<file path="config.mk">
export PLATFORM = ihp-sg13g2
export DESIGN_NAME = bcd_scan_display_flat
export DESIGN_NICKNAME = d
export VERILOG_FILES = /design/src/rtl/bcd_scan_display_pkg.sv /design/src/rtl/bcd_scan_display_if.sv /design/src/rtl/bcd_shift_add3.sv /design/src/rtl/bcd_scan_display.sv /design/src/flat_wrapper.sv
export SDC_FILE = /design/constraint.sdc
export NUM_CORES = 1
export LEC_CHECK = 0
export ABC_AREA = 1
export BUFFER_PORTS_ARGS = -buffer_cell sg13g2_buf_2
export CORE_ASPECT_RATIO = 0.5
export CORE_MARGIN = 18
export CORE_UTILIZATION = 50
export CTS_CLUSTER_DIAMETER = 30
export DETAILED_ROUTE_END_ITERATION = 7
export GPL_TIMING_DRIVEN = 0
export HOLD_SLACK_MARGIN = 0.1
export PLACE_DENSITY = 0.68
export SLEW_MARGIN = 20
export SYNTH_ARGS = -nofsm -noshare
export SYNTH_HDL_FRONTEND = slang
export SYNTH_SLANG_ARGS = --single-unit
</file>
<file path="constraint.sdc">
create_clock -name clock -period 1.9 [get_ports clock]
set_input_delay 0.095 -clock clock [delete_from_list [all_inputs] [get_ports clock]]
set_output_delay 0.095 -clock clock [all_outputs]
set_load 0.005 [all_outputs]
</file>
<file path="src/rtl/bcd_scan_display_pkg.sv">
// rtl/bcd_scan_display_pkg.sv - shared types, segment table and BCD constants for the scan display
package bcd_scan_display_pkg;

  typedef enum logic [1:0] {
    IDLE,
    SHIFT,
    COMMIT
  } state_t;

  localparam logic [3:0] BCD_THRESHOLD = 4'd5;
  localparam logic [3:0] BCD_ADD       = 4'd3;

  // Active-high segments, bit6 = a ... bit0 = g; hex letters use b/d lower-case shapes.
  localparam logic [6:0] SEG_LUT [16] = '{
    7'b1111110, 7'b0110000, 7'b1101101, 7'b1111001,
    7'b0110011, 7'b1011011, 7'b1011111, 7'b1110000,
    7'b1111111, 7'b1111011, 7'b1110111, 7'b0011111,
    7'b1001110, 7'b0111101, 7'b1001111, 7'b1000111
  };

  function automatic logic [6:0] seg_decode(input logic [3:0] nibble);
    return SEG_LUT[nibble];
  endfunction

  function automatic int dec_digits_needed(input int bin_width);
    longint unsigned v;
    int n;
    v = (64'd1 << bin_width) - 64'd1;
    n = 0;
    do begin
      n++;
      v = v / 64'd10;
    end while (v != 64'd0);
    return n;
  endfunction

endpackage

</file>
<file path="src/rtl/bcd_scan_display_if.sv">
// rtl/bcd_scan_display_if.sv - load/display signal bundle between pad logic and the scan display
interface bcd_scan_display_if #(
  parameter int BIN_WIDTH = 8,
  parameter int DIGITS    = 3
);
  localparam int PLACE_W = (DIGITS > 1) ? $clog2(DIGITS) : 1;

  logic [BIN_WIDTH-1:0] binary;
  logic                 load;
  logic                 hex_mode;
  logic                 busy;
  logic [3:0]           digit;
  logic [PLACE_W-1:0]   digit_place;
  logic                 frame_start;
  logic                 blank;
  logic [6:0]           abcdefg;

  modport master (
    output binary, load, hex_mode,
    input  busy, digit, digit_place, frame_start, blank, abcdefg
  );

  modport slave (
    input  binary, load, hex_mode,
    output busy, digit, digit_place, frame_start, blank, abcdefg
  );
endinterface

</file>
<file path="src/rtl/bcd_shift_add3.sv">
// rtl/bcd_shift_add3.sv - one combinational correct-then-shift step of the double-dabble converter
module bcd_shift_add3
  import bcd_scan_display_pkg::*;
#(
  parameter int DIGITS = 3
) (
  input  logic [4*DIGITS-1:0] acc_in,
  input  logic                bit_in,
  input  logic                hex,
  output logic [4*DIGITS-1:0] acc_out
);

  logic [4*DIGITS-1:0] corrected;
  logic [3:0]          nib;

  always_comb begin
    corrected = acc_in;
    nib       = '0;
    for (int i = 0; i < DIGITS; i++) begin
      nib = acc_in[i*4 +: 4];
      // Hex mode bypasses correction so the accumulator ends up holding raw nibbles.
      if (!hex && nib >= BCD_THRESHOLD) begin
        corrected[i*4 +: 4] = nib + BCD_ADD;
      end
    end
    acc_out = (corrected << 1) | {{(4*DIGITS-1){1'b0}}, bit_in};
  end

endmodule

</file>
<file path="src/rtl/bcd_scan_display.sv">
// rtl/bcd_scan_display.sv - serial binary-to-BCD/hex converter with double-buffered scanned 7-seg output
// Optional feature macro: LEADING_ZERO_BLANK_EN
module bcd_scan_display
  import bcd_scan_display_pkg::*;
#(
  parameter int BIN_WIDTH = 8,
  parameter int DIGITS    = 3,
  parameter int SCAN_DIV  = 1024
) (
  input logic               clock,
  input logic               reset,
  bcd_scan_display_if.slave bus
);

  localparam int PLACE_W = (DIGITS > 1) ? $clog2(DIGITS) : 1;
  localparam int CNT_W   = (BIN_WIDTH > 1) ? $clog2(BIN_WIDTH) : 1;
  localparam int PRE_W   = (SCAN_DIV > 1) ? $clog2(SCAN_DIV) : 1;
  localparam int ACC_W   = 4 * DIGITS;

  if (DIGITS < dec_digits_needed(BIN_WIDTH) || 4 * DIGITS < BIN_WIDTH) begin : g_bad_digits
    $error("bcd_scan_display: DIGITS too small for BIN_WIDTH");
  end
  if (SCAN_DIV < 1) begin : g_bad_scan_div
    $error("bcd_scan_display: SCAN_DIV must be at least 1");
  end

  state_t               state, state_nx;
  logic [BIN_WIDTH-1:0] shift_reg;
  logic [ACC_W-1:0]     acc, acc_step;
  logic [ACC_W-1:0]     display;
  logic                 hex_q;
  logic [CNT_W-1:0]     bit_cnt;
  logic [PRE_W-1:0]     prescale;
  logic [PLACE_W-1:0]   place;
  logic [3:0]           cur_digit;
  logic                 cur_blank;

  always_ff @(posedge clock or posedge reset) begin
    if (reset) begin
      state <= IDLE;
    end else begin
      state <= state_nx;
    end
  end

  always_comb begin
    state_nx = state;
    case (state)
      IDLE:    if (bus.load) state_nx = SHIFT;
      SHIFT:   if (bit_cnt == CNT_W'(BIN_WIDTH - 1)) state_nx = COMMIT;
      COMMIT:  state_nx = IDLE;
      default: state_nx = IDLE;
    endcase
  end

  bcd_shift_add3 #(.DIGITS(DIGITS)) u_step (
    .acc_in  (acc),
    .bit_in  (shift_reg[BIN_WIDTH-1]),
    .hex     (hex_q),
    .acc_out (acc_step)
  );

  always_ff @(posedge clock or posedge reset) begin
    if (reset) begin
      shift_reg <= '0;
      acc       <= '0;
      display   <= '0;
      hex_q     <= 1'b0;
      bit_cnt   <= '0;
    end else begin
      case (state)
        IDLE: begin
          if (bus.load) begin
            shift_reg <= bus.binary;
            hex_q     <= bus.hex_mode;
            acc       <= '0;
            bit_cnt   <= '0;
          end
        end
        SHIFT: begin
          acc       <= acc_step;
          shift_reg <= shift_reg << 1;
          bit_cnt   <= bit_cnt + 1'b1;
        end
        COMMIT: display <= acc;
        default: ;
      endcase
    end
  end

  // Scan timing is free-running and deliberately unaware of conversions.
  always_ff @(posedge clock or posedge reset) begin
    if (reset) begin
      prescale <= '0;
      place    <= '0;
    end else if (prescale == PRE_W'(SCAN_DIV - 1)) begin
      prescale <= '0;
      place    <= (place == PLACE_W'(DIGITS - 1)) ? '0 : place + 1'b1;
    end else begin
      prescale <= prescale + 1'b1;
    end
  end

  always_comb begin
    cur_digit = display[3:0];
    for (int i = 0; i < DIGITS; i++) begin
      if (place == PLACE_W'(i)) cur_digit = display[i*4 +: 4];
    end
  end

`ifdef LEADING_ZERO_BLANK_EN
  logic zero_above;

  // Walk from the top digit down so zero_above means "this and all higher digits are 0".
  always_comb begin
    zero_above = 1'b1;
    cur_blank  = 1'b0;
    for (int i = DIGITS - 1; i >= 0; i--) begin
      zero_above = zero_above & (display[i*4 +: 4] == 4'd0);
      if (i != 0 && place == PLACE_W'(i) && zero_above) cur_blank = 1'b1;
    end
  end
`else
  assign cur_blank = 1'b0;
`endif

  assign bus.busy        = (state != IDLE);
  assign bus.digit       = cur_digit;
  assign bus.digit_place = place;
  assign bus.frame_start = (place == '0);
  assign bus.blank       = cur_blank;
  assign bus.abcdefg     = cur_blank ? 7'b0 : seg_decode(cur_digit);

endmodule
</file>
<file path="src/flat_wrapper.sv">
// flat-port wrapper written by rule: the top's interface ports become plain ports
module bcd_scan_display_flat import bcd_scan_display_pkg::*;
#(
  parameter int BIN_WIDTH = 8,
  parameter int DIGITS    = 3,
  parameter int SCAN_DIV  = 1024
)
  (clock, reset, bus_binary, bus_load, bus_hex_mode, bus_busy, bus_digit, bus_digit_place, bus_frame_start, bus_blank, bus_abcdefg);
  bcd_scan_display_if #(.BIN_WIDTH(BIN_WIDTH), .DIGITS(DIGITS)) bus_i ();
  input logic clock;
  input logic reset;
  input wire logic [$bits(bus_i.binary)-1:0] bus_binary;
  input wire logic [$bits(bus_i.load)-1:0] bus_load;
  input wire logic [$bits(bus_i.hex_mode)-1:0] bus_hex_mode;
  output wire logic [$bits(bus_i.busy)-1:0] bus_busy;
  output wire logic [$bits(bus_i.digit)-1:0] bus_digit;
  output wire logic [$bits(bus_i.digit_place)-1:0] bus_digit_place;
  output wire logic [$bits(bus_i.frame_start)-1:0] bus_frame_start;
  output wire logic [$bits(bus_i.blank)-1:0] bus_blank;
  output wire logic [$bits(bus_i.abcdefg)-1:0] bus_abcdefg;
  assign bus_i.binary = bus_binary;
  assign bus_i.load = bus_load;
  assign bus_i.hex_mode = bus_hex_mode;
  assign bus_busy = bus_i.busy;
  assign bus_digit = bus_i.digit;
  assign bus_digit_place = bus_i.digit_place;
  assign bus_frame_start = bus_i.frame_start;
  assign bus_blank = bus_i.blank;
  assign bus_abcdefg = bus_i.abcdefg;
  bcd_scan_display #(.BIN_WIDTH(BIN_WIDTH), .DIGITS(DIGITS), .SCAN_DIV(SCAN_DIV)) u_core (.clock(clock), .reset(reset), .bus(bus_i));
endmodule
</file>
# After elaboration in Yosys (flattened, before gate mapping)
# Memories as Yosys holds them, arrays and structs flattened.
# Cells that the tools add are included.
# word_totals
reg_bits	50
mem_bits_ro	112
inputBits	12
output_inout_bits	16
word_cells	58
memories	1
# op_classes
add_sub_neg	6
magnitude_cmp	4
n_eq_ne	8
n_mux	18
n_bitwise	2
reduce_logical	11
# mem_list
memory	words	word_bits	read_ports	rd_ports_with_merged_regs	wr	line_no	text
(name not given)	16	7	1	0	0	bcd_scan_display_pkg.sv:22	return SEG_LUT[nibble];
# op_table
op	count
one-hot mux 12 bit (2 select lines)	1
2-to-1 mux 4 bit	4
one-hot mux 8 bit (2 select lines)	1
2-to-1 mux 7 bit	2
>= comparator 4 x 3 -> 1 bit (second input constant)	3
2-to-1 mux 12 bit	1
bitwise OR 12 x 1 -> 12 bit	1
adder 10 x 1 -> 10 bit (second input constant)	1
equality test 10 bit (second input constant)	1
2-to-1 mux 10 bit	1
adder 4 x 2 -> 4 bit (second input constant)	2
2-to-1 mux 8 bit	1
2-to-1 mux 2 bit	3
2-to-1 mux 3 bit	2
one-hot mux 3 bit (2 select lines)	1
AND reduction 2 bit	3
>= comparator 5 bit (second input constant)	1
NOT 4 -> 5 bit	1
equality test 2 x 1 -> 1 bit (second input constant)	2
equality test 2 bit (second input constant)	2
logical NOT 2 bit	2
one-hot mux 2 bit (2 select lines)	1
nonzero test 2 bit	2
adder 3 x 1 -> 3 bit (second input constant)	1
7 further kinds	9

# Logic depth before layout (Yosys ltp)
# Gate-level depths: netlist of the first run.
# depth
word_depth	7
depth_mapped	11
ltp_nobuf	11

# Cells and area by module
# A second synthesis of the first run with hierarchy kept.
# unflattened
cells_unflattened	324
hier_area_um2	4767.8
# by_module_without_submodules
module	instances	cells_per_inst	area_per_inst_um2	seq_area_each_um2
bcd_scan_display	1	272	4247.2	2449.4
bcd_shift_add3	1	52	520.6	0.0

# Worst setup path before layout of the first run
# Ideal clock, no wire load.
# synth_timing
path_type	register -> register
from	reg u_core.prescale[0]
to	reg u_core.place[0] (netlist: u_core.bus.digit_place[0])
t_arrival_ns	0.936
slack_ns	0.844
path_stages_with_launch	8
cell_sequence	dfrbpq_1 nand2_2 nor3_2 nand4_1 nor3_2 nand2_2 nand2_1 nand2_1
# synth_between
elab_chain_cells	1
# synth_rtl
element	line_no	text
start, declared	bcd_scan_display.sv:33	logic [PRE_W-1:0] prescale;
start signal, assigned	bcd_scan_display.sv:100	prescale <= prescale + 1'b1;
equality test 10 bit	bcd_scan_display.sv:96	end else if (prescale == PRE_W'(SCAN_DIV - 1)) begin
end signal, assigned	bcd_scan_display.sv:98	place <= (place == PLACE_W'(DIGITS - 1)) ? '0 : place + 1'b1;
end, declared	bcd_scan_display.sv:34	logic [PLACE_W-1:0] place;
# Every way passes these cells.
# A chain may end at the register's enable or synchronous reset.

# Worst setup path after layout of the first run
# layout_timing
from	reg u_core.place[0] (netlist: u_core.bus.digit_place[0])
to	out bus_abcdefg[3]
# layout_between
elab_chain_cells	7
word_cells_on_any_way	8
classes_between	2 x eq/ne; 4 x mux; 1 x bitwise; 1 x memory
# layout_rtl
element	line_no	text
equality test 2 x 1 -> 1 bit	bcd_scan_display.sv:107	if (place == PLACE_W'(i)) cur_digit = display[i*4 +: 4];
2-to-1 mux 4 bit	bcd_scan_display.sv:107	
2-to-1 mux 4 bit *	bcd_scan_display.sv:107	
NOT 4 -> 5 bit (not written as such) *	bcd_scan_display_pkg.sv:22	
memory read (16 x 7 bit) *	n/a	
2-to-1 mux 7 bit (not written as such) * (2 in a row)	bcd_scan_display_pkg.sv:22	
end, declared	flat_wrapper.sv:20	output wire logic [$bits(bus_i.abcdefg)-1:0] bus_abcdefg;
# Every way passes the cells marked *; elsewhere a longest branch is shown, timed or not. The select of a mux whose other input is x is not followed.

==> summary.md, run 1 <==
| Metric | Value |
|---|---|
| Count of endpoints failing hold in the final timing report | 0 |
| Number of distinct standard cells referenced by the synthesized netlist | 23 |
| TritonCTS clock tree | built |
| Filler instances | about 470 |
| Synth area leader | sg13g2_dfrbpq_1 |
| Clock latency on the worst-skew pair | between 200 and 250 ps |
| Power per standard cell area | about 670 nW/um^2 |
| Number of core rows | 17 |
| Half-perimeter wire length after placement | about 5600 microns |
| Number of clock buffers inserted by TritonCTS | 9 |
| Kind of end point of the critical path | primary output |
| Die Y | 103 microns |
| Worst Setup Slack post-DPL | 640 ps |
| Part of the cycle the worst path needs | 0.799 |
| Worst path buffer plus inverter count | 3 |
| Worst max-slew margin expressed relative to the limit | 0.905 |
| Num ports | 28 |
| Timing-limited maximum frequency | roughly 660 MHz |
| Critical Path Fanout Max | 7 |
| Top flip-flop cell by instance count after synthesis | sg13g2_dfrbpq_1 |
| Worst hold margin | roughly 240 ps |
| Routed via count | ~2100 |
| Sequential cell area | around 2400 sq um |
| Number of clock sinks | 50 |
| Average vias per placed instance | roughly 5.8 |
| Utilization of the core after routing | 0.599 |
| Worst-margin pin slew | ~240 ps |
| Buffers on Ports | 26 |
| Total Wirelength | ~7400 microns |
| Synth area leaders | sg13g2_dfrbpq_1 (54%), sg13g2_nand2_1 (9.7%), sg13g2_o21ai_1 (8.3%), sg13g2_inv_1 (5.1%), sg13g2_a21oi_1 (4.2%) |
| Sum Neg Setup Slack | 0 ps |
| Area of the core | 8610 sq um |
| Clock root cell | sg13g2_buf_4 |
| Number of antenna violations at the first check in global routing | 0 |
| Post-layout minimum cycle time | around 1500 ps |
| Final-report setup violation count | 0 |
| Required time at the endpoint of the critical path | ~1800 ps |
| Share of final-layout standard cells stronger than drive strength 1 | 0.120 |
| Critical path class | reg2out |
| GPL Wtd Cong | slightly below 0.5 |
| Starting utilization of the core area | 0.524 |
| Number of detailed-routing iterations run before antenna repair | 4 |
| Die boundary width | approximately 170 microns |
| Register bit count reported by yosys | 50 |
| Nets | ~370 |
| Final instance area | 5150 sq um |
| Placement-stage cell area | between 4000 and 5000 sq um |
| Deepest level of the CTS H-tree | 3 |
| Hold crit path type | in2async |
| Reg clk slew, reported paths | 50 ps |
| Synthesis-to-finish area growth | 14.4% |
| Antenna Nets Post-Route | 0 |
| Diode insertion count for antenna repair | 0 |
| GRT Overall Usage | 0.0614 |
| Routed wire per std cell | 20.2 microns |
| Global-route wire length before repair | ~12000 microns |
| Gate Count Post-Synth | around 300 |
| Critical-path top delay cell | sg13g2_dfrbpq_1 |
| Setup Skew | between 3 and 4 ps |
| Clock tree buffer depth | 2 |
| Floorplan die area | 17600 sq um |
| Combined area of the multi-input logic cells | between 1500 and 2000 sq um |
| Clock share of power | 0.120 |
| Number of nets in the synthesized netlist | between 300 and 400 |
| Reported leakage power | around 240 nW |
| Worst setup margin | around 380 ps |
| Sw Pwr | 0.000978 W |
| VDD IR-drop max | 6.27 mV |
| Mean cell area of the mapped netlist | between 10 and 15 sq um |
| Share of power burned in registers | 0.582 |
| Status | finished clean |
| Switching share of total power | 0.282 |
| Slew Limit Fails | 0 |
| Maximum Capacitance Violations | 0 |
| CP Cell Sequence | nand2_2 -> inv_1 -> nand2b_1 -> a22oi_1 -> inv_1 -> o21ai_1 -> nor2_1 -> nor2_1 -> buf_2 |
| Pin count of the biggest net entering global routing | 9 |
| Starting DRT DRC Count | 107 |
| Post-synthesis instance area | roughly 4500 sq um |
| Largest registers | u_core.acc: 12 flops, u_core.display: 12 flops, u_core.prescale: 10 flops |
| Post-synthesis sequential area ratio | 0.544 |
| Residual overflow from global routing | 0 |
| Synth Warn # | 1 |
| Dominant delay contributor by cell family on the critical path | simple AND/OR/NAND/NOR gates |
| Internal cell power | 0.00249 W |
| Unrepaired setup endpoints after global routing | no |
| Number of max-fanout violations in the final report | 0 |
| Tapcells | 0 |
| DRC violations left | 0 |
| Critical path's largest stage delay | roughly 270 ps |
| Critical path data arrival time | ~1400 ps |
| Area share of the largest cell type after synthesis | 0.544 |
| Logic gate share of total power | 0.298 |
| Category of the worst setup path launch point | flop |
| Number of global-route vias before repair | 2172 |
[path summary, 6_finish.rpt]
kind                                           start             endpoint  slack (ps)  cells past startpoint
hold reg to reg                   u_core.prescale[7]   u_core.prescale[7]         280                      1
max in group asynchronous                      reset        u_core.acc[4]        1350                      4
setup reg to reg                     u_core.state[0]  u_core.shift_reg[6]         660                      7
setup / recovery           u_core.bus.digit_place[0]       bus_abcdefg[3]         380                      9
hold / removal                                 reset        u_core.acc[9]         240                      3
min in group clock                          bus_load  u_core.shift_reg[4]         280                      5
[cell usage in the layout, fill, tap and decap left out]
cell type / count
sg13g2_tielo: 1
sg13g2_nor2b_1: 7
sg13g2_o21ai_1: 41
sg13g2_a21o_1: 2
sg13g2_nor3_2: 2
sg13g2_nand3_1: 11
sg13g2_a22oi_1: 8
sg13g2_nand3b_1: 1
sg13g2_xnor2_1: 3
sg13g2_nand2b_1: 4
sg13g2_nor2_2: 1
sg13g2_dlygate4sd3_1: 9
sg13g2_nor2_1: 24
sg13g2_nand4_1: 1
sg13g2_inv_1: 48
sg13g2_nand2_2: 5
sg13g2_nand2_1: 60
sg13g2_and3_1: 1
sg13g2_dfrbpq_1: 50
sg13g2_inv_4: 1
sg13g2_xor2_1: 3
sg13g2_a21oi_1: 21
sg13g2_nor3_1: 5
sg13g2_buf_1: 22
sg13g2_buf_2: 26
sg13g2_buf_4: 9
[cell usage after synthesis (2+ instances only)]
cell type and count:
sg13g2_xor2_1 3, sg13g2_nor2b_1 7, sg13g2_o21ai_1 41, sg13g2_inv_1 42, sg13g2_nor3_2 2, sg13g2_nand2_1 60
sg13g2_nand3_1 11, sg13g2_a21o_1 2, sg13g2_dfrbpq_1 50, sg13g2_nor3_1 5, sg13g2_nand2_2 5, sg13g2_nand2b_1 4
sg13g2_a21oi_1 21, sg13g2_xnor2_1 3, sg13g2_buf_1 8, sg13g2_nor2_1 24, sg13g2_a22oi_1 8
[timing repair]
item	CTS	global route
setup buffers	0	0
hold buffers	9	0
resized for setup	0	0
endpoints found under the hold margin	9	0
[metrics by stage]
stage / instances / total power [W]
4_1_cts: 366 / 0.00348
3_5_place_dp: 342 / 0.00306
5_1_grt: 366 / 0.00370
6_report: 366 / 0.00347
2_1_floorplan: 302 / 0.00271
3_3_place_gp: 328 / 0.00299
[area by class of cell]
| cell class | count | area share |
|---|---|---|
| Buffer | 8 | 0.0113 |
| Multi-Input combinational cell | 200 | 0.340 |
| Sequential cell | 50 | 0.475 |
| Timing Repair Buffer | 49 | 0.0940 |
| Clock buffer | 9 | 0.0254 |
| Tie cell | 1 | 0.00141 |
| Clock inverter | 6 | 0.00634 |
| Inverter | 43 | 0.0465 |
[per-layer routing]
metal | global-route usage | routed length, microns | part of all wire | up-vias
Metal1 | - | - | - | 1144
Metal2 | 0.145 | 3650 | 0.49 | 943
Metal3 | 0.104 | 3590 | 0.49 | 30
Metal4 | 0.000783 | 140 | 0.019 | 0
Metal5 | 0 | 0 | 0 | -
[worst register-to-register path, stage by stage, from the launching register on]
cell,delay [ps]
sg13g2_dfrbpq_1,210
sg13g2_inv_1,60
sg13g2_nor2_1,200
sg13g2_inv_1,190
sg13g2_buf_1,130
sg13g2_buf_1,150
sg13g2_a21oi_1,120
sg13g2_a22oi_1,70
[power groups by stage]
stage	logic, W	clock network (W)	registers, W
floorplan	0.000703	0	0.00201
global placement	0.000956	0	0.00204
detailed placement	0.00102	0	0.00204
CTS	0.00104	0.000429	0.00202
global route	0.00119	0.000475	0.00204
finish	0.00103	0.000418	0.00202
[logic make-up (layout without fill, tap and decap cells)]
logic type / after synthesis / count (layout) / share of synthesized area
and+or+nand+nor: 122 / 122 / 0.220
AOI/OAI and AO/OA: 72 / 72 / 0.150
buffers and inverters: 51 / 115 / 0.0661
DFF: 50 / 50 / 0.544
xor gates and xnor gates: 6 / 6 / 0.0193
other: 1 / 1 / 0.00161
Note: power is estimated with default switching activity, not from simulation.
==> run 2, diff against run 1 <==
--- a/config.mk
+++ b/config.mk
@@ -14,7 +14,7 @@
 export DETAILED_ROUTE_END_ITERATION = 7
 export GPL_TIMING_DRIVEN = 0
 export HOLD_SLACK_MARGIN = 0.1
-export PLACE_DENSITY = 0.68
+export PLACE_DENSITY = 0.71
 export SLEW_MARGIN = 20
 export SYNTH_ARGS = -nofsm -noshare
 export SYNTH_HDL_FRONTEND = slang
==> constraint.sdc (replaced) <==
create_clock -name clock -period 1.35 [get_ports clock]
set_input_delay 0.0675 -clock clock [delete_from_list [all_inputs] [get_ports clock]]
set_output_delay 0.0675 -clock clock [all_outputs]
set_load 0.005 [all_outputs]
==> summary.md, run 2 (synthesis gave the netlist of run 1 again) <==
| Metric | Value |
|---|---|
| Worst R2R Setup Slack | 100 ps |
| Category of the worst setup path launch point | flop |
| Metal3 wire length | 3630 microns |
| Placement-stage cell area | between 4000 and 5000 sq um |
| Part of the cycle the worst path needs | 0.997 |
| Count of endpoints failing hold in the final timing report | 0 |
| Number of max-fanout violations in the final report | 0 |
| Tot Pwr | ~0.005 W |
| Total Wirelength | around 7800 microns |
| Top library cells by usage in the layout, fill and taps aside | sg13g2_nand2_1 (49), sg13g2_dfrbpq_1 (48), sg13g2_inv_1 (46), sg13g2_o21ai_1 (41), sg13g2_buf_1 (31) |
| GRT Overall Usage | 0.0632 |
| Worst setup margin | ~4.5 ps |
| Routed wire per std cell | 20.4 microns |
| Timing-limited maximum frequency | approximately 740 MHz |
| Number of clock sinks | 50 |
| Global-route wire length before repair | ~13000 microns |
| Critical path class | reg2out |
| Tapcells | 0 |
| Reported leakage power | ~230 nW |
| Number of core rows | 17 |
| Status | finished clean |
| DRC violations left | 0 |
| Residual overflow from global routing | 0 |
| Most common cell after layout, fill and taps aside | sg13g2_nand2_1 |
| Kind of end point of the critical path | primary output |
| Diode insertion count for antenna repair | 0 |
| Starting DRT DRC Count | ~110 |
| Clock latency on the worst-skew pair | 240 ps |
| Synthesis-to-finish area growth | 18.8% |
| Nets | 387 |
| Share of final-layout standard cells stronger than drive strength 1 | 0.195 |
| Deepest level of the CTS H-tree | 3 |
| Largest registers | u_core.acc: 12 flops, u_core.display: 12 flops, u_core.prescale: 10 flops |
| Number of global-route vias before repair | 2227 |
| Maximum Capacitance Violations | 0 |
| Final instance area | around 5400 sq um |
| Worst Setup Slack post-DPL | roughly 88 ps |
| Utilization of the core after routing | 0.622 |
| Setup Skew | about 4 ps |
| Number of antenna violations at the first check in global routing | 0 |
| Number of detailed-routing iterations run before antenna repair | 4 |
| GPL Wtd Cong | approximately 0.47 |
| Area of the core | 8610 sq um |
| Routed via count | 2180 |
| Half-perimeter wire length after placement | 5690 microns |
| Slew Limit Fails | 0 |
| Die boundary width | 170 microns |
| Clock tree buffer depth | 2 |
| Worst max-slew margin expressed relative to the limit | 0.906 |
| VDD IR-drop max | ~10 mV |
| Worst-margin pin slew | between 200 and 250 ps |
| Power per standard cell area | around 930 nW/um^2 |
| TritonCTS clock tree | built |
| Final-report setup violation count | 0 |
| Required time at the endpoint of the critical path | about 1300 ps |
| Die Y | 103 microns |
| Routed length on Metal4 | between 200 and 250 microns |
| Num ports | 28 |
| Unrepaired setup endpoints after global routing | yes |
| Hold crit path type | in2reg |
| Antenna Nets Post-Route | 0 |
| Starting utilization of the core area | 0.524 |
| Floorplan die area | about 18000 sq um |
| Sum Neg Setup Slack | 0 ps |
| Buffers on Ports | 26 |
| Average vias per placed instance | ~5.8 |
| Post-layout minimum cycle time | about 1300 ps |
| Number of clock buffers inserted by TritonCTS | 9 |
| Critical path data arrival time | 1280 ps |
| Sum of routed wire segments on Metal2 | 3880 microns |
| Critical Path Fanout Max | 7 |
| Pin count of the biggest net entering global routing | 9 |
| Reg clk slew, reported paths | around 50 ps |
| Clock root cell | sg13g2_buf_4 |
run 2: cell types whose count changed in the layout (fill, tap and decap cells not counted), sizes merged:
cell,before,now
buf,57,70
run 2: stage by stage:
step           instances  hold slack [ps]
2_1_floorplan        302              167
3_3_place_gp         328              241
3_5_place_dp         342              236
4_1_cts              375              222
5_1_grt              379              212
6_report             379              190
run 2: cell type report:
cell class	count	area [sq um]
clock buffers	9	131
multi-input cells	200	1840
repair buffers	62	584
clock inverters	6	32.7
inverters	43	250
plain buffers	8	59.9
fillers	449	3250
tie cells	1	7.26
flip-flops and latches	50	2450
run 2: repair_timing:
item                                   CTS  global route
endpoints found under the hold margin    9             0
pin swaps                                2            12
setup endpoints to repair                7            15
hold buffers                             9             0
setup buffers                            9             5
resized for setup                        7            24
run 2: worst paths after layout:
| check | start | endpoint | cells after the start |
|---|---|---|---|
| hold / removal | bus_load | u_core.shift_reg[2] | 5 |
| hold reg to reg | u_core.prescale[7] | u_core.prescale[7] | 1 |
| setup / recovery | u_core.bus.digit_place[1] | bus_abcdefg[3] | 10 |
| setup reg to reg | u_core.prescale[0] | u_core.bus.digit_place[0] | 6 |
| min in group asynchronous | reset | u_core.display[11] | 3 |
| max in group asynchronous | reset | u_core.acc[6] | 4 |
run 2: layer usage:
layer | GRT usage | share of wire | up-vias
Metal3 | 0.108 | 0.47 | 46
Metal1 | - | - | 1167
Metal2 | 0.147 | 0.50 | 967
Metal4 | 0.00183 | 0.031 | 0
Metal5 | 0 | 0 | -
run 2: power by group:
part,switching (W),total (W),internal (W)
clock network,0.000325,0.000584,0.000259
logic,0.000932,0.00155,0.000622
registers,0.000167,0.00285,0.00268
total,0.00142,0.00498,0.00356
run 2: worst max-delay path, stage by stage, from the launching register on:
cell,delay (ps)
sg13g2_dfrbpq_2,210
sg13g2_inv_4,30
sg13g2_nor2_2,110
sg13g2_buf_2,120
sg13g2_a21oi_2,30
sg13g2_nand2_2,40
sg13g2_nand2_2,130
sg13g2_o21ai_1,170
sg13g2_nor2_1,60
sg13g2_nor2_1,60
sg13g2_buf_2,80
